--- src/rtl/robo_ambiente_pkg.sv ---
// Shared definitions for the robo_ambiente grid-world model.
// Latency: n/a (types, constants and a pose-stepping helper only).
// Backpressure: n/a.
// Contents: ACTIVE level, heading codes DIR_*, FSM state codes AMB_*,
//           packed pose_t and step_pose() (one cell forward along heading).
package robo_ambiente_pkg;

    localparam logic ACTIVE = 1'b1;

    // Headings: N increments y, E increments x, S decrements y, W decrements x.
    localparam logic [1:0] DIR_N = 2'd0;
    localparam logic [1:0] DIR_E = 2'd1;
    localparam logic [1:0] DIR_S = 2'd2;
    localparam logic [1:0] DIR_W = 2'd3;

    localparam logic [1:0] AMB_IDLE    = 2'd0;
    localparam logic [1:0] AMB_MOVE    = 2'd1;
    localparam logic [1:0] AMB_TURN    = 2'd2;
    localparam logic [1:0] AMB_COLLECT = 2'd3;

    typedef struct packed {
        logic [3:0] x;
        logic [3:0] y;
        logic [1:0] dir;
    } pose_t;

    function automatic pose_t step_pose(input pose_t p);
        pose_t n;
        n = p;
        case (p.dir)
            DIR_N: n.y = p.y + 4'd1;
            DIR_E: n.x = p.x + 4'd1;
            DIR_S: n.y = p.y - 4'd1;
            DIR_W: n.x = p.x - 4'd1;
        endcase
        return n;
    endfunction

endpackage

--- src/rtl/robo_amb_lookup.sv ---
// Combinational sensor decode: ahead/left cells from pose, bounds, bitmap lookups.
// Latency: 0 cycles (pure combinational, driven only by registered pose/debris).
// Backpressure: none.
// Ports: i_pose (x,y,dir), i_wall/i_debris/i_mark (W*H bitmaps, bit = y*W+x);
//        o_ahead_idx (bitmap index of the cell ahead), o_head, o_left, o_barrier, o_under.
module robo_amb_lookup
    import robo_ambiente_pkg::*;
#(
    parameter int W = 4,
    parameter int H = 4
) (
    input  pose_t            i_pose,
    input  logic [W*H-1:0]   i_wall,
    input  logic [W*H-1:0]   i_debris,
    input  logic [W*H-1:0]   i_mark,
    output logic [7:0]       o_ahead_idx,
    output logic             o_head,
    output logic             o_left,
    output logic             o_barrier,
    output logic             o_under
);

    localparam logic signed [5:0] WS = 6'(W);
    localparam logic signed [5:0] HS = 6'(H);
    localparam logic [7:0]        W8 = 8'(W);

    // Signed coordinates so that stepping off the 0 edge reads as -1, not 15.
    logic signed [5:0] w_px, w_py, w_ax, w_ay, w_lx, w_ly;
    logic              w_a_in, w_l_in;
    logic [7:0]        w_a_idx, w_l_idx, w_p_idx;
    logic [255:0]      w_wall, w_deb, w_mark;

    assign w_px = $signed({2'b00, i_pose.x});
    assign w_py = $signed({2'b00, i_pose.y});

    // Left of the robot is one quarter-turn counter-clockwise from its heading.
    always_comb begin
        w_ax = w_px;
        w_ay = w_py;
        w_lx = w_px;
        w_ly = w_py;
        case (i_pose.dir)
            DIR_N: begin w_ay = w_py + 6'sd1; w_lx = w_px - 6'sd1; end
            DIR_E: begin w_ax = w_px + 6'sd1; w_ly = w_py + 6'sd1; end
            DIR_S: begin w_ay = w_py - 6'sd1; w_lx = w_px + 6'sd1; end
            DIR_W: begin w_ax = w_px - 6'sd1; w_ly = w_py - 6'sd1; end
        endcase
    end

    assign w_a_in = (w_ax >= 6'sd0) && (w_ax < WS) && (w_ay >= 6'sd0) && (w_ay < HS);
    assign w_l_in = (w_lx >= 6'sd0) && (w_lx < WS) && (w_ly >= 6'sd0) && (w_ly < HS);

    // Indices are only meaningful when the matching in-bounds flag is set.
    assign w_a_idx = 8'(w_ay[3:0]) * W8 + 8'(w_ax[3:0]);
    assign w_l_idx = 8'(w_ly[3:0]) * W8 + 8'(w_lx[3:0]);
    assign w_p_idx = 8'(i_pose.y) * W8 + 8'(i_pose.x);

    assign w_wall = 256'(i_wall);
    assign w_deb  = 256'(i_debris);
    assign w_mark = 256'(i_mark);

    assign o_ahead_idx = w_a_idx;
    assign o_head      = !w_a_in || w_wall[w_a_idx];
    assign o_left      = !w_l_in || w_wall[w_l_idx];
    assign o_barrier   = w_a_in && w_deb[w_a_idx];
    assign o_under     = w_mark[w_p_idx];

endmodule

--- src/rtl/robo_ambiente.sv ---
// Grid-world model closing the loop around the collector robot (pose, debris, sensors).
// Latency: advance/turn/collect take MOVE/TURN/COLLECT_CYCLES busy cycles after the IDLE sample.
// Backpressure: commands are sampled only while busy=0; refused advances pulse bump.
// Ports: clock, reset (sync, active-high); advance/turn/collect in; head/left/barrier/under,
//        busy, bump, pos_x/pos_y/heading out. Defining ROBO_AMB_STATS_EN adds
//        moves_cnt/turns_cnt/bumps_cnt (saturating) and debris_left (popcount of debris).
module robo_ambiente
    import robo_ambiente_pkg::*;
#(
    parameter int             W              = 4,
    parameter int             H              = 4,
    parameter logic [W*H-1:0] WALL_MAP       = '0,
    parameter logic [W*H-1:0] DEBRIS_MAP     = '0,
    parameter logic [W*H-1:0] MARK_MAP       = '0,
    parameter int             START_X        = 0,
    parameter int             START_Y        = 0,
    parameter int             START_DIR      = 0,
    parameter int             MOVE_CYCLES    = 2,
    parameter int             TURN_CYCLES    = 2,
    parameter int             COLLECT_CYCLES = 4
) (
    input  logic        clock,
    input  logic        reset,
    input  logic        advance,
    input  logic        turn,
    input  logic        collect,
    output logic        head,
    output logic        left,
    output logic        barrier,
    output logic        under,
    output logic        busy,
    output logic        bump,
    output logic [3:0]  pos_x,
    output logic [3:0]  pos_y,
    output logic [1:0]  heading
`ifdef ROBO_AMB_STATS_EN
    ,
    output logic [15:0] moves_cnt,
    output logic [15:0] turns_cnt,
    output logic [15:0] bumps_cnt,
    output logic [7:0]  debris_left
`endif
);

    localparam pose_t      START_POSE = {4'(START_X), 4'(START_Y), 2'(START_DIR)};
    localparam logic [7:0] MOVE_LD    = 8'(MOVE_CYCLES - 1);
    localparam logic [7:0] TURN_LD    = 8'(TURN_CYCLES - 1);
    localparam logic [7:0] COL_LD     = 8'(COLLECT_CYCLES - 1);

    pose_t          r_pose;
    logic [1:0]     r_state;
    logic [7:0]     r_cnt;
    logic [W*H-1:0] r_debris;
    logic           r_bump;

    logic [7:0]     w_ahead_idx;
    logic           w_head, w_left, w_barrier, w_under;
    logic           w_idle, w_move_done, w_turn_done, w_bump_req;

    robo_amb_lookup #(.W(W), .H(H)) u_lookup (
        .i_pose      (r_pose),
        .i_wall      (WALL_MAP),
        .i_debris    (r_debris),
        .i_mark      (MARK_MAP),
        .o_ahead_idx (w_ahead_idx),
        .o_head      (w_head),
        .o_left      (w_left),
        .o_barrier   (w_barrier),
        .o_under     (w_under)
    );

    assign w_idle      = (r_state == AMB_IDLE);
    assign w_move_done = (r_state == AMB_MOVE) && (r_cnt == 8'd0);
    assign w_turn_done = (r_state == AMB_TURN) && (r_cnt == 8'd0);
    // Advance loses to collect and turn, so only a lone advance can be refused.
    assign w_bump_req  = w_idle && (collect != ACTIVE) && (turn != ACTIVE) &&
                         (advance == ACTIVE) && (w_head || w_barrier);

    always_ff @(posedge clock) begin
        if (reset == ACTIVE) begin
            r_pose   <= START_POSE;
            r_debris <= DEBRIS_MAP;
            r_state  <= AMB_IDLE;
            r_cnt    <= 8'd0;
            r_bump   <= 1'b0;
        end else begin
            r_bump <= w_bump_req;
            case (r_state)
                AMB_IDLE: begin
                    if (collect == ACTIVE) begin
                        // Collecting in front of an empty cell is a silent no-op.
                        if (w_barrier) begin
                            r_state <= AMB_COLLECT;
                            r_cnt   <= COL_LD;
                        end
                    end else if (turn == ACTIVE) begin
                        r_state <= AMB_TURN;
                        r_cnt   <= TURN_LD;
                    end else if ((advance == ACTIVE) && !w_head && !w_barrier) begin
                        r_state <= AMB_MOVE;
                        r_cnt   <= MOVE_LD;
                    end
                end
                AMB_MOVE: begin
                    if (w_move_done) begin
                        r_pose  <= step_pose(r_pose);
                        r_state <= AMB_IDLE;
                    end else begin
                        r_cnt <= r_cnt - 8'd1;
                    end
                end
                AMB_TURN: begin
                    if (w_turn_done) begin
                        r_pose.dir <= r_pose.dir + 2'd1;
                        r_state    <= AMB_IDLE;
                    end else begin
                        r_cnt <= r_cnt - 8'd1;
                    end
                end
                AMB_COLLECT: begin
                    // Pose and debris are frozen while collecting, so the ahead
                    // index still names the cell that held debris on entry.
                    if (r_cnt == 8'd0) begin
                        for (int i = 0; i < W*H; i++) begin
                            if (8'(i) == w_ahead_idx) r_debris[i] <= 1'b0;
                        end
                        r_state <= AMB_IDLE;
                    end else if (collect != ACTIVE) begin
                        r_state <= AMB_IDLE;
                    end else begin
                        r_cnt <= r_cnt - 8'd1;
                    end
                end
            endcase
        end
    end

    assign head    = w_head;
    assign left    = w_left;
    assign barrier = w_barrier;
    assign under   = w_under;
    assign busy    = !w_idle;
    assign bump    = r_bump;
    assign pos_x   = r_pose.x;
    assign pos_y   = r_pose.y;
    assign heading = r_pose.dir;

`ifdef ROBO_AMB_STATS_EN
    logic [15:0] r_moves, r_turns, r_bumps;
    logic [7:0]  w_pop;

    always_ff @(posedge clock) begin
        if (reset == ACTIVE) begin
            r_moves <= 16'd0;
            r_turns <= 16'd0;
            r_bumps <= 16'd0;
        end else begin
            if (w_move_done && (r_moves != 16'hFFFF)) r_moves <= r_moves + 16'd1;
            if (w_turn_done && (r_turns != 16'hFFFF)) r_turns <= r_turns + 16'd1;
            if (w_bump_req  && (r_bumps != 16'hFFFF)) r_bumps <= r_bumps + 16'd1;
        end
    end

    always_comb begin
        w_pop = 8'd0;
        for (int i = 0; i < W*H; i++) w_pop = w_pop + 8'(r_debris[i]);
    end

    assign moves_cnt   = r_moves;
    assign turns_cnt   = r_turns;
    assign bumps_cnt   = r_bumps;
    assign debris_left = w_pop;
`endif

endmodule

--- config.mk ---
export PLATFORM = asap7
export DESIGN_NAME = robo_ambiente
export DESIGN_NICKNAME = d
export VERILOG_FILES = /design/src/rtl/robo_ambiente_pkg.sv /design/src/rtl/robo_amb_lookup.sv /design/src/rtl/robo_ambiente.sv
export SDC_FILE = /design/constraint.sdc
export NUM_CORES = 1
export LEC_CHECK = 0
export BUFFER_PORTS_ARGS = -buffer_cell BUFx2_ASAP7_75t_R
export CAP_MARGIN = 25
export CORE_MARGIN = 2
export CORE_UTILIZATION = 44
export CORNER = TC
export DETAILED_ROUTE_END_ITERATION = 12
export SETUP_SLACK_MARGIN = 5.0
export SYNTH_ARGS = -nofsm -noshare
export SYNTH_HDL_FRONTEND = slang
export SYNTH_SLANG_ARGS = --single-unit
--- constraint.sdc ---
# times in ps, capacitances in fF
create_clock -name clock -period 330 [get_ports clock]
set_clock_uncertainty 10 [all_clocks]
set_input_delay 66 -clock clock [delete_from_list [all_inputs] [get_ports clock]]
set_output_delay 66 -clock clock [all_outputs]
set_load 1 [all_outputs]
--- asap7_excerpts/config.mk ---
# Excerpt of asap7/config.mk
# A value set with ?= is a default, which the design's own settings replace.
export DONT_USE_CELLS          = *x1p*_ASAP7* *xp*_ASAP7*
export DONT_USE_CELLS          += SDF* ICG*
export MIN_ROUTING_LAYER       ?= M2
export MIN_CLK_ROUTING_LAYER   ?= M4
export MAX_ROUTING_LAYER       ?= M7
--- asap7_excerpts/tech.lef ---
# Excerpt of asap7/lef/asap7_tech_1x_201209.lef
LAYER M1
  TYPE ROUTING ;
  DIRECTION VERTICAL ;
  PITCH 0.036 ;
  WIDTH 0.018 ;
END M1
LAYER M2
  TYPE ROUTING ;
  DIRECTION HORIZONTAL ;
  WIDTH 0.018 ;
  PITCH 0.045 0.036 ;
END M2
LAYER M3
  TYPE ROUTING ;
  DIRECTION VERTICAL ;
  PITCH 0.036 ;
  WIDTH 0.018 ;
END M3
LAYER M4
  TYPE ROUTING ;
  DIRECTION HORIZONTAL ;
  PITCH 0.048 ;
  WIDTH 0.024 ;
END M4
LAYER M5
  TYPE ROUTING ;
  DIRECTION VERTICAL ;
  PITCH 0.048 ;
  WIDTH 0.024 ;
END M5
LAYER M6
  TYPE ROUTING ;
  DIRECTION HORIZONTAL ;
  PITCH 0.064 ;
  WIDTH 0.032 ;
END M6
LAYER M7
  TYPE ROUTING ;
  DIRECTION VERTICAL ;
  PITCH 0.064 ;
  WIDTH 0.032 ;
  TYPE ROUTING ;
  DIRECTION VERTICAL ;
END M7
# Excerpt of asap7/lef/asap7sc7p5t_28_R_1x_220121a.lef
SITE asap7sc7p5t
  CLASS CORE ;
  SIZE 0.054 BY 0.270 ;
END asap7sc7p5t
--- asap7_excerpts/setRC.tcl ---
# Excerpt of asap7/setRC.tcl
# Resistance in kohm and capacitance in fF, per um of wire. Final timing uses extracted values instead.
set_layer_rc -layer M2 -resistance 4.62311E-02 -capacitance 1.84542E-01
set_layer_rc -layer M3 -resistance 3.63251E-02 -capacitance 1.53955E-01
set_layer_rc -layer M4 -resistance 2.03083E-02 -capacitance 1.89434E-01
set_layer_rc -layer M5 -resistance 1.93005E-02 -capacitance 1.71593E-01
set_layer_rc -layer M6 -resistance 1.18619E-02 -capacitance 1.76146E-01
set_layer_rc -layer M7 -resistance 1.25311E-02 -capacitance 1.47030E-01
set_wire_rc -signal -resistance 3.23151E-02 -capacitance 1.73323E-01
set_wire_rc -clock -resistance 5.13971E-02 -capacitance 1.44549E-01
--- asap7_excerpts/cells.lib ---
/* Parts of the Liberty data used for synthesis and timing (excerpt, values as in the source).
   Cells: for some kinds of gate, the type with the most total area after synthesis (run 1). It also
   covers part of the worst setup path after synthesis (run 1). Delay tables are given for some arcs
   of that path, cut to the rows and columns near its slews and loads. Of an arc's conditions, only
   those that set its delay on the path are kept. All files have the units and conditions of the
   first. Everything else is left out. */
/* asap7/lib/NLDM/asap7sc7p5t_AO_RVT_TT_nldm_211120.lib.gz */
library (asap7sc7p5t_AO_RVT_TT_nldm_211120) {
  delay_model : table_lookup;
  capacitive_load_unit (1,ff);
  leakage_power_unit : "1pW";
  time_unit : "1ps";
  voltage_unit : "1V";
  input_threshold_pct_fall : 50;
  input_threshold_pct_rise : 50;
  nom_temperature : 25;
  nom_voltage : 0.7;
  output_threshold_pct_fall : 50;
  output_threshold_pct_rise : 50;
  slew_lower_threshold_pct_fall : 10;
  slew_lower_threshold_pct_rise : 10;
  slew_upper_threshold_pct_fall : 90;
  slew_upper_threshold_pct_rise : 90;
  operating_conditions (PVT_0P7V_25C) {
    process : 1;
    temperature : 25;
    voltage : 0.7;
  }
  lu_table_template (delay_template_7x7_x1) {
    variable_1 : input_net_transition;
    variable_2 : total_output_net_capacitance;
  }
  cell (AO21x1_ASAP7_75t_R) {
    area : 0.08748;
    leakage_power () {
      value : 121.333;
    }
    pin (Y) {
      direction : output;
      function : "(A1 * A2) + (B)";
      timing () {
        related_pin : "A1";
        timing_sense : positive_unate;
        timing_type : combinational;
        cell_rise (delay_template_7x7_x1) {
          index_1 ("20, 40, 80");
          index_2 ("0.72, 1.44");
          values ( \
            "20.0007, 23.3056", \
            "23.2077, 26.5691", \
            "27.6701, 31.1322" \
          );
        }
      }
    }
    pin (A1) {
      direction : input;
      capacitance : 0.556025;
      rise_capacitance : 0.556025;
      fall_capacitance : 0.547479;
    }
    pin (A2) {
      direction : input;
      capacitance : 0.57002;
      rise_capacitance : 0.57002;
      fall_capacitance : 0.56961;
    }
    pin (B) {
      direction : input;
      capacitance : 0.570737;
      rise_capacitance : 0.56451;
      fall_capacitance : 0.570737;
    }
  }
}
/* asap7/lib/NLDM/asap7sc7p5t_INVBUF_RVT_TT_nldm_220122.lib.gz */
library (asap7sc7p5t_INVBUF_RVT_TT_nldm_211120) {
  lu_table_template (delay_template_7x7_x1) {
    variable_1 : input_net_transition;
    variable_2 : total_output_net_capacitance;
  }
  cell (BUFx4f_ASAP7_75t_R) {
    area : 0.11664;
    pin (Y) {
      direction : output;
      function : "A";
      timing () {
        related_pin : "A";
        timing_sense : positive_unate;
        timing_type : combinational;
        cell_rise (delay_template_7x7_x1) {
          index_1 ("10, 20");
          index_2 ("2.88, 5.76, 11.52, 23.04");
          values ( \
            "18.1406, 21.4667, 27.5154, 39.1462", \
            "21.4466, 24.7324, 30.7449, 42.3014" \
          );
        }
      }
    }
    pin (A) {
      direction : input;
      capacitance : 1.00419;
      rise_capacitance : 1.00419;
      fall_capacitance : 1.00375;
    }
  }
  cell (INVx2_ASAP7_75t_R) {
    area : 0.05832;
    pin (Y) {
      direction : output;
      function : "!A";
      timing () {
        related_pin : "A";
        timing_sense : negative_unate;
        timing_type : combinational;
        cell_rise (delay_template_7x7_x1) {
          index_1 ("40, 80");
          index_2 ("1.44, 2.88");
          values ( \
            "14.8689, 20.0835", \
            "20.0249, 27.2426" \
          );
        }
      }
    }
    pin (A) {
      direction : input;
      capacitance : 1.19281;
      rise_capacitance : 1.19281;
      fall_capacitance : 1.19161;
    }
  }
}
/* asap7/lib/NLDM/asap7sc7p5t_OA_RVT_TT_nldm_211120.lib.gz */
library (asap7sc7p5t_OA_RVT_TT_nldm_211120) {
  lu_table_template (delay_template_7x7_x1) {
    variable_1 : input_net_transition;
    variable_2 : total_output_net_capacitance;
  }
  cell (OAI21x1_ASAP7_75t_R) {
    area : 0.11664;
    pin (Y) {
      direction : output;
      function : "(!A1 * !A2) + (!B)";
      timing () {
        related_pin : "B";
        timing_sense : negative_unate;
        timing_type : combinational;
        when : "(!A1 * A2)";
        cell_fall (delay_template_7x7_x1) {
          index_1 ("10, 20, 40");
          index_2 ("0.72, 1.44");
          values ( \
            "9.81541, 11.8825", \
            "12.418, 15.0063", \
            "15.9785, 19.4435" \
          );
        }
      }
    }
    pin (A1) {
      direction : input;
      capacitance : 1.1124;
      rise_capacitance : 1.1124;
      fall_capacitance : 1.09705;
    }
    pin (A2) {
      direction : input;
      capacitance : 0.952497;
      rise_capacitance : 0.952497;
      fall_capacitance : 0.952422;
    }
    pin (B) {
      direction : input;
      capacitance : 1.25069;
      rise_capacitance : 1.24855;
      fall_capacitance : 1.25069;
    }
  }
}
/* asap7/lib/NLDM/asap7sc7p5t_SEQ_RVT_TT_nldm_220123.lib */
library (asap7sc7p5t_SEQ_RVT_TT_nldm_220123) {
  lu_table_template (delay_template_7x7) {
    variable_1 : input_net_transition;
    variable_2 : total_output_net_capacitance;
  }
  cell (DFFHQNx1_ASAP7_75t_R) {
    area : 0.2916;
    leakage_power () {
      value : 229.737;
    }
    pin (QN) {
      direction : output;
      function : "IQN";
      timing () {
        related_pin : "CLK";
        timing_sense : non_unate;
        timing_type : rising_edge;
        cell_fall (delay_template_7x7) {
          index_1 ("5, 10");
          index_2 ("2.88, 5.76");
          values ( \
            "58.9449, 71.3712", \
            "60.6831, 73.1098" \
          );
        }
      }
    }
    pin (CLK) {
      direction : input;
      capacitance : 0.474736;
      rise_capacitance : 0.474467;
      fall_capacitance : 0.474736;
    }
    pin (D) {
      direction : input;
      capacitance : 0.558822;
      rise_capacitance : 0.558822;
      fall_capacitance : 0.555706;
    }
    ff (IQN,IQNN) {
      clocked_on : "CLK";
      next_state : "!D";
    }
  }
}
/* asap7/lib/NLDM/asap7sc7p5t_SIMPLE_RVT_TT_nldm_211120.lib.gz */
library (asap7sc7p5t_SIMPLE_RVT_TT_nldm_211120) {
  lu_table_template (delay_template_7x7_x1) {
    variable_1 : input_net_transition;
    variable_2 : total_output_net_capacitance;
  }
  cell (AND5x1_ASAP7_75t_R) {
    area : 0.11664;
    pin (Y) {
      direction : output;
      function : "(A * B * C * D * E)";
      timing () {
        related_pin : "E";
        timing_sense : positive_unate;
        timing_type : combinational;
        cell_rise (delay_template_7x7_x1) {
          index_1 ("10, 20, 40");
          index_2 ("5.76, 11.52");
          values ( \
            "61.6169, 85.1596", \
            "63.2084, 86.7433", \
            "65.7611, 89.3145" \
          );
        }
      }
    }
    pin (A) {
      direction : input;
      capacitance : 0.515454;
      rise_capacitance : 0.513543;
      fall_capacitance : 0.515454;
    }
    pin (B) {
      direction : input;
      capacitance : 0.467662;
      rise_capacitance : 0.467662;
      fall_capacitance : 0.45698;
    }
    pin (C) {
      direction : input;
      capacitance : 0.466734;
      rise_capacitance : 0.466734;
      fall_capacitance : 0.454886;
    }
    pin (D) {
      direction : input;
      capacitance : 0.468173;
      rise_capacitance : 0.468173;
      fall_capacitance : 0.455267;
    }
    pin (E) {
      direction : input;
      capacitance : 0.505024;
      rise_capacitance : 0.505024;
      fall_capacitance : 0.491115;
    }
  }
  cell (XNOR2x2_ASAP7_75t_R) {
    area : 0.16038;
    leakage_power () {
      value : 236.537;
    }
    pin (Y) {
      direction : output;
      function : "(A * B) + (!A * !B)";
    }
    pin (A) {
      direction : input;
      capacitance : 0.972655;
      rise_capacitance : 0.968393;
      fall_capacitance : 0.972655;
    }
    pin (B) {
      direction : input;
      capacitance : 0.940348;
      rise_capacitance : 0.940348;
      fall_capacitance : 0.83577;
    }
  }
}
; Use of the excerpt's cells after synthesis (run 1)
[synth_cell_usage]
columns = cell_type, n, total_area_um2
row1 = DFFHQNx1, 21, 6.124
row2 = XNOR2x2, 9, 1.443
row3 = AO21x1, 13, 1.137
row4 = OAI21x1, 5, 0.583
row5 = AND5x1, 4, 0.467
row6 = BUFx4f, 4, 0.467
row7 = INVx2, 6, 0.350
row8 = types not in the excerpt (29), 127, 13.166
row9 = total, 189, 23.736

; Cell delays on the worst setup path before layout (run 1)
; Ideal clock, no wire load.
[synth_launch]
path_type = reg-to-output
launch_clock_arrival_ps = 0.0
[synth_arcs]
columns = cell_type, arc, edge_in_out, in_slew_ps, fanout, output_load_fF, arc_delay_ps
row1 = DFFHQNx1, CLK->QN, rise->fall, 0.0, 7, 5.36, 67.9
row2 = INVx2, A->Y, fall->rise, 50.6, 2, 1.56, 16.7
row3 = BUFx4f, A->Y, rise->rise, 19.0, 10, 7.40, 26.1
row4 = AO21x1, A1->Y, rise->rise, 20.3, 1, 0.51, 19.1
row5 = AND5x1, E->Y, rise->rise, 10.4, 1, 1.25, 43.2
row6 = OAI21x1, B->Y, rise->fall, 21.8, 1, 0.55, 12.1
row7 = OA22x2, B2->Y, fall->fall, 12.6, 1, 1.00, 27.2
[synth_path_end]
arrival_time_ps = 212.3
t_required_ps = 254.0
setup_slack_ps = 41.7

==> flow_metrics.tcl, run 1 <==
set metrics [dict create \
    status "finished with violations" \
    violations "negative setup slack" \
    globalplace.congestion 0.545 \
    hold_violations 0 \
    firstDrtPassIters 3 \
    slew_headroom_pct 58.5 \
    rows 26 \
    area_delta_synth_final_pct 17.9 \
    die_x_um 11.3 \
    grt_pass1_wl_um 801 \
    worst_slew_pin_slew_ps 133 \
    synth_compound_area_share_pct 24.8 \
    yosysTopAreaCellShare_pct 25.8 \
    holdCritStartpoint "advance" \
    synth_comb_area_leader "simple AND/OR/NAND/NOR gates" \
    cts_buffers 3 \
    final_nets 232 \
    grtUsageTotal_pct 4.74 \
    cts_root_buf "BUFx2" \
    initial_core_util_pct 46.4 \
    synth-simple-area-share_pct 29.4 \
    maxSlewViolCount 0 \
    startpoint_type "register" \
    period_needed_ps 336 \
    syn_area_um2 23.7 \
    critical_path_class "reg2out" \
    hold_end "bump" \
    fmax_mhz 2970 \
    hold_path.class "in2reg" \
    synth_top_flop_cell "DFFHQNx1" \
    syn_inst 189 \
    power_uw 212 \
    synth-xor-area-share_pct 6.76 \
    io_pins 21 \
    ant_nets 0 \
    ys_ff_latch 21 \
    min_period_over_period_pct 102 \
    grt_pass1_vias 1741 \
    r2r_slack_ps 27 \
    drive_gt1_share_pct 50.9 \
    vias 1811 \
    setup_viol 2 \
    critPathMaxFanout 4 \
    clk_pin_slew_ps 41 \
    core_area_um2 51.2 \
    fp.dieH_um 11.3 \
    reg2reg_to "r_cnt[7]" \
    hold_path_depth 2 \
    ys_seq_area_share_pct 25.8 \
    ys.warnings.count 1 \
    yosysTopAreaCell "DFFHQNx1" \
    ys_async_sr_fraction_pct 0 \
    antennaDiodeCount 0 \
    avgSynthCellArea_um2 0.126 \
    r2r_cells 6 \
    synthAdderAreaFrac_pct 1.72 \
    clock_sink_count 21 \
    rsz0062_at_grt "true" \
    stdcell_area_um2 28.0 \
    yosysUniqueCellTypes 36 \
    power_leakage_nw 30.2 \
    clockBufferDepth 2 \
    peakVddDrop_v 0.00195 \
    fp.dieArea_um2 129 \
    hold_buffers 0 \
    r2r_start "pos_x[0]" \
    drc_errors 0 \
    startpoint "heading[1]" \
    dpl_cell_area_um2 26.0 \
    first_iter_violations 38 \
    critPathArrivalTime_ps 260 \
    routed_via_density 6.56 \
    worst_slack_ps -6.47 \
    powerDensity_nw_per_um2 7570 \
    grt_overflow_total 0 \
    yosys-top-cells-area "DFFHQNx1 26%, XNOR2x2 6.1%, AO21x1 4.8%" \
    place_ws_ps 28.1 \
    hpwlAfterDp_um 357 \
    maxCapViolCount 0 \
    wl_per_cell_um 1.77 \
    fillCellCount 299 \
    clock_latency_ps 50 \
    cts_tree "done" \
    wirelength_um 489 \
    cp-end-kind "primary output" \
    grt_start_max_net_pins 18 \
    cts_max_level 1 \
    port_buffers 18 \
    crit_required_ps 254 \
]
==> per-layer routing <==
layer	GRT usage [%]	up-vias	routed length, um	share of wire [%]
M7	0	-	0	0
M5	0.852	0	5	1.0
M1	-	728	-	-
M3	9.97	88	249	51
M2	10.4	984	192	39
M4	1.59	11	41	8.4
M6	0	0	0	0
==> cell type report <==
type	count	area [um^2]	area share, %
clock buffer	4	0.423	1.51
inverter	24	1.18	4.22
multi-input combinational	128	14.9	53.2
sequential	21	6.20	22.1
tap	52	1.52	5.42
tie	2	0.0875	0.313
timing repair buffer	45	3.70	13.2
==> power by group <==
part	internal (mW)	switching [mW]	total, mW
registers	0.0819	0.00457	0.0864
clock network	0.0221	0.0254	0.0475
logic	0.0378	0.0402	0.0780
==> repair_timing <==
| item | 4_1_cts | 5_1_grt |
|---|---|---|
| pin swaps | 4 | 0 |
| setup buffers | 15 | 1 |
| endpoints found under the setup margin | 2 | 2 |
| cloned | 0 | 0 |
| gates resized for setup | 8 | 0 |
==> kinds of logic (layout without fill, tap and decap cells) <==
family | Yosys count | after routing
simple gates | 68 | 68
compound gates | 48 | 48
buf+inv | 39 | 73
flops | 21 | 21
xor+xnor | 10 | 10
fa+ha+maj | 2 | 2
other cells | 1 | 2
==> how the worst max path moves through the flow <==
stage               endpoint  slack, ps  cells past startpoint
detailed placement  r_cnt[7]         28                      5
finish                  left         -6                      6
CTS                     head         -8                      6
floorplan               left         42                      6
global placement    r_cnt[7]         34                      5
global route            left        -16                      6
==> state kept, by name, summed over array words and instances (netlist names) <==
signal	count
bump	1
heading	2
pos_x	4
pos_y	4
r_cnt	8
r_state	2
==> critical path: stages (launching register included) <==
cell and delay [ps]:
DFFHQNx1 68, BUFx3 28, AO21x1 18, AND5x1 40, OAI21x1 12, OA22x2 25
BUFx3 18
==> synth_stat cells (4+ instances only) <==
library cell   n
DFFHQNx1      21
INVx1         17
AO21x1        13
AND4x1        11
OA211x2        9
OR3x1          9
XNOR2x2        9
AND2x2         8
NAND2x1        8
NOR2x1         8
OA21x2         7
AND3x1         6
INVx2          6
BUFx2          5
OAI21x1        5
OR2x2          5
AND5x1         4
AOI21x1        4
BUFx4f         4
==> cell usage in the layout, fill, tap and decap left out, drive strengths merged, types with 4 or more instances in the layout <==
cell type	count
AND2	10
AND3	6
AND4	12
AND5	6
AO21	13
AOI21	4
BUF	49
DFFHQN	21
INV	24
NAND2	8
NOR2	8
OA21	7
OA211	9
OAI21	5
OR2	5
OR3	9
XNOR2	9
==> through the flow <==
step | hold WS (ps) | util, % | setup TNS [ps] | instances
floorplan | 58.1 | - | 0 | 190
finish | 21.1 | 54.7 | -11.2 | 276
global placement | 71.3 | 50.9 | 0 | 256
global route | 17.7 | 54.7 | -29.7 | 276
CTS | 19.1 | 54.5 | -15.1 | 275
detailed placement | 72.6 | 50.9 | 0 | 256
No activity file was read; power rests on OpenSTA's default activity.
==> run 2, diff against run 1 <==
RECOVER_POWER = 100   (was default)
==> flow_metrics.tcl, run 2 (synthesis gave the netlist of run 1 again) <==
set metrics [dict create \
    grt_overflow_total 0 \
    rsz0062_at_grt "true" \
    wl_m4_um 43 \
    clockBufferDepth 2 \
    powerDensity_nw_per_um2 7650 \
    grtUsageTotal_pct 4.74 \
    place_ws_ps 28.1 \
    final_nets 232 \
    firstDrtPassIters 3 \
    fillCellCount 300 \
    clock_latency_ps 49 \
    maxSlewViolCount 0 \
    min_period_over_period_pct 102 \
    fp.dieArea_um2 129 \
    cts_buffers 3 \
    p_sw_uw 69.1 \
    die_x_um 11.3 \
    cts_max_level 1 \
    grt_start_max_net_pins 18 \
    critical_path_class "reg2out" \
    p_clk_share_pct 22.6 \
    peakVddDrop_v 0.00196 \
    vias 1833 \
    cts_root_buf "BUFx2" \
    grt_pass1_vias 1741 \
    largest_reg_flops 8 \
    slew_headroom_pct 59.1 \
    fmax_mhz 2970 \
    hold_buffers 0 \
    grt_pass1_wl_um 801 \
    initial_core_util_pct 46.4 \
    hold_violations 0 \
    regMostFlops "r_cnt" \
    violations "negative setup slack" \
    wl_per_cell_um 1.76 \
    area_delta_synth_final_pct 16.0 \
    dpl_cell_area_um2 26.0 \
    final_common_cell "BUFx3" \
    power_leakage_nw 29.6 \
    critPathMaxFanout 4 \
    wirelength_um 486 \
    fp.dieH_um 11.3 \
    status "finished with violations" \
    swShare_pct 32.8 \
    worst_slew_pin_slew_ps 131 \
    drc_errors 0 \
    routed_via_density 6.64 \
    ant_nets 0 \
    clk_pin_slew_ps 41 \
    maxCapViolCount 0 \
    hpwlAfterDp_um 357 \
    combPwrFrac_pct 36.4 \
    cp-end-kind "primary output" \
    antennaDiodeCount 0 \
    stdcell_area_um2 27.5 \
    period_needed_ps 336 \
    critPathArrivalTime_ps 260 \
    final_cell_mix "25 x BUFx3, 23 x BUFx2, 19 x INVx1, 16 x DFFHQNx1, 13 x AO21x1" \
    crit_chain "BUFx3 > AO21x1 > AND5x1 > OAI21x1 > OA22x2 > BUFx3" \
    drive_gt1_share_pct 49.1 \
    finish.utilization_pct 53.8 \
    io_pins 21 \
    core_area_um2 51.2 \
    cts_tree "done" \
    tns_ps -12.0 \
    setup_viol 2 \
    globalplace.congestion 0.545 \
    clock_sink_count 21 \
    slowest_stage "DFFHQNx1" \
    intPower_uw 141 \
    routed-wl-m3_um 247 \
    startpoint_type "register" \
    crit_required_ps 254 \
    cp_slowest_stage_delay_ps 68 \
    first_iter_violations 34 \
    power_frac_seq_pct 41.0 \
    port_buffers 18 \
    drt-m2-wl_um 190 \
    crit_path_frequent_cell "BUFx3" \
    hold_path.class "in2reg" \
    worst_slack_ps -6.32 \
    rows 26 \
]
==> run 2: path summary, 6_finish.rpt <==
| kind | from | end | slack (ps) | cells past startpoint |
|---|---|---|---|---|
| max | heading[1] | left | -6 | 6 |
| min | advance | bump | 20 | 2 |
| max reg2reg | pos_x[0] | r_cnt[7] | 25 | 6 |
| min reg2reg | r_cnt[7] | r_cnt[7] | 72 | 2 |
==> run 2: per-stage QoR <==
step,std cells,hold slack (ps),power [mW]
6_report,276,20.5,0.211
2_1_floorplan,190,58.1,0.157
3_3_place_gp,256,71.3,0.166
3_5_place_dp,256,72.6,0.166
5_1_grt,276,17.7,0.217
4_1_cts,275,19.1,0.212
==> run 2: routing by layer <==
layer	vias to the layer above	global-route usage (%)	share of wire [%]
M6	0	0	0
M3	92	9.97	51
M2	1002	10.4	39
M4	11	1.59	8.8
M7	-	0	0
M1	728	-	-
M5	0	0.852	1.0
==> run 2: cell type report <==
class,count,area (um^2),area share (%)
clock buffer,4,0.423,1.54
sequential,21,6.20,22.5
multi-input combinational,128,14.5,52.8
inverter,24,1.14,4.13
tie,2,0.0875,0.318
timing repair buffer,45,3.65,13.2
tap,52,1.52,5.51
==> run 2: repair_timing <==
item / in CTS / in global routing
setup endpoints to repair: 2 / 2
setup buffers: 15 / 1
pin swaps: 4 / 0
gates resized for setup: 8 / 0
==> run 2: worst max-delay path, delay by kind of cell, from the launching register on <==
kind            cells  cell delay [ps]
flops               1               68
simple gates        1               40
buf+inv             2               46
compound gates      3               56
==> run 2: power groups by stage <==
stage	sequential, mW	clock, mW	combinational [mW]
after floorplan	0.0899	0	0.0675
after global placement	0.0900	0	0.0758
after detailed placement	0.0901	0	0.0763
after CTS	0.0864	0.0481	0.0779
after global routing	0.0866	0.0508	0.0799
final	0.0863	0.0476	0.0768
==> run 3, diff against run 2 <==
CORE_UTILIZATION = 59   (was 44)
PLACE_DENSITY = 0.82   (was default)
SLEW_MARGIN = 0   (was default)
==> flow_metrics.tcl, run 3 (synthesis gave the netlist of run 1 again) <==
set metrics [dict create \
    hold_violations 0 \
    maxSlewViolCount 0 \
    critPathMaxFanout 5 \
    violations "negative setup slack" \
    maxCapViolCount 0 \
    peakVddDrop_v 0.00275 \
    dp_cells 245 \
    fin_cells 267 \
    place_ws_ps 25.6 \
    critPathArrivalTime_ps 261 \
    rsz0062_at_grt "true" \
    ant_nets 0 \
    clk_pin_slew_ps 37 \
    cts_root_buf "BUFx2" \
    grt_start_max_net_pins 18 \
    final_cell_mix "23 x BUFx3, 21 x BUFx2, 17 x INVx1, 15 x DFFHQNx1, 13 x AO21x1" \
    globalplace.congestion 0.491 \
    grt_overflow_total 0 \
    regMostFlops "r_cnt" \
    area_delta_synth_final_pct 17.1 \
    grt_pass1_vias 1691 \
    io_pins 21 \
    hpwlAfterDp_um 339 \
    cts_tree "done" \
    tns_ps -11.1 \
    antennaDiodeCount 0 \
    grt_pass1_wl_um 761 \
    drive_gt1_share_pct 51.6 \
    slowest_stage "DFFHQNx2" \
    cp-end-kind "primary output" \
    port_buffers 18 \
    fp.dieH_um 10.3 \
    vias 1894 \
    clock_sink_count 21 \
    wirelength_um 477 \
    setup_viol 2 \
    period_needed_ps 337 \
    fp.dieArea_um2 107 \
    grtUsageTotal_pct 5.22 \
    worst_slack_ps -6.57 \
    startpoint_type "register" \
    cts_max_level 1 \
    cts_buffers 3 \
    clockBufferDepth 2 \
    hold_buffers 0 \
    final_common_cell "BUFx3" \
    powerDensity_nw_per_um2 7270 \
    crit_chain "BUFx6f > AND4x1 > OA21x2 > OA33x2 > NAND2x1 > BUFx3" \
    largest_reg_flops 8 \
    die_x_um 10.3 \
    hold_path.class "in2reg" \
    power_leakage_nw 30.4 \
    routed_via_density 7.09 \
    clock_latency_ps 48 \
    drc_errors 0 \
    final_nets 231 \
    min_period_over_period_pct 102 \
    rows 22 \
    wl_per_cell_um 1.79 \
    crit_required_ps 254 \
    cp_slowest_stage_delay_ps 76 \
    initial_core_util_pct 63.8 \
    fillCellCount 187 \
    first_iter_violations 21 \
    slew_headroom_pct 59.4 \
    core_area_um2 37.2 \
    fmax_mhz 2970 \
    firstDrtPassIters 2 \
    status "finished with violations" \
    worst_slew_pin_slew_ps 130 \
    critical_path_class "reg2out" \
]
-- run 3: cell count changes in the layout (fill, tap and decap cells not counted), sizes merged --
cell / previous run / this run
BUF: 49 / 48
-- run 3: final timing paths --
check                                  end  depth (start not counted)       start  slack, ps
worst max-delay path                  head                          6    pos_y[3]         -7
worst min-delay path                  bump                          2     advance         19
worst max register to register    r_cnt[7]                          7    pos_y[3]         40
worst min register to register  r_state[0]                          2  r_state[0]         70
-- run 3: repair_timing --
| item | 4_1_cts | 5_1_grt |
|---|---|---|
| setup endpoints to repair | 2 | 2 |
| setup buffers | 14 | 4 |
| pin swaps | 2 | 4 |
| resized for setup | 10 | 1 |
-- run 3: where the power goes --
group | total, mW | switching [mW] | internal [mW]
logic | 0.0801 | 0.0413 | 0.0388
clock network | 0.0361 | 0.0236 | 0.0124
registers | 0.0860 | 0.00405 | 0.0819
total | 0.202 | 0.0690 | 0.133
-- run 3: worst max-delay path, delay by kind of cell, from the launching register on --
kind	cells	cell delay (ps)
buf+inv	2	46
flops	1	76
simple gates	2	34
compound gates	2	55
-- run 3: area by class of cell --
type | count | area [um^2] | area share, %
Inverter | 24 | 1.18 | 4.25
Clock buffer | 4 | 0.292 | 1.05
Sequential cell | 21 | 6.21 | 22.4
Tie cell | 2 | 0.0875 | 0.315
Tap cell | 44 | 1.28 | 4.62
Multi-Input combinational cell | 128 | 14.9 | 53.7
Timing Repair Buffer | 44 | 3.81 | 13.7
-- run 3: routing by layer --
layer	wire, um	vias to the layer above	track usage (%)	part of all wire, %
M2	168	1039	10.7	35
M6	0	0	0	0
M3	262	114	11.8	55
M5	7	0	1.03	1.5
M1	-	726	-	-
M4	39	15	1.34	8.2
M7	0	-	0	0
-- run 3: metrics by stage --
step	power (mW)	hold slack [ps]	utilization (%)	instance area, um^2
floorplan	0.157	58.1	-	23.8
global placement	0.164	70.7	68.7	25.5
detailed placement	0.166	70.7	68.7	25.5
CTS	0.201	18.9	73.7	27.4
global route	0.208	18.4	74.7	27.8
finish	0.202	19.1	74.7	27.8
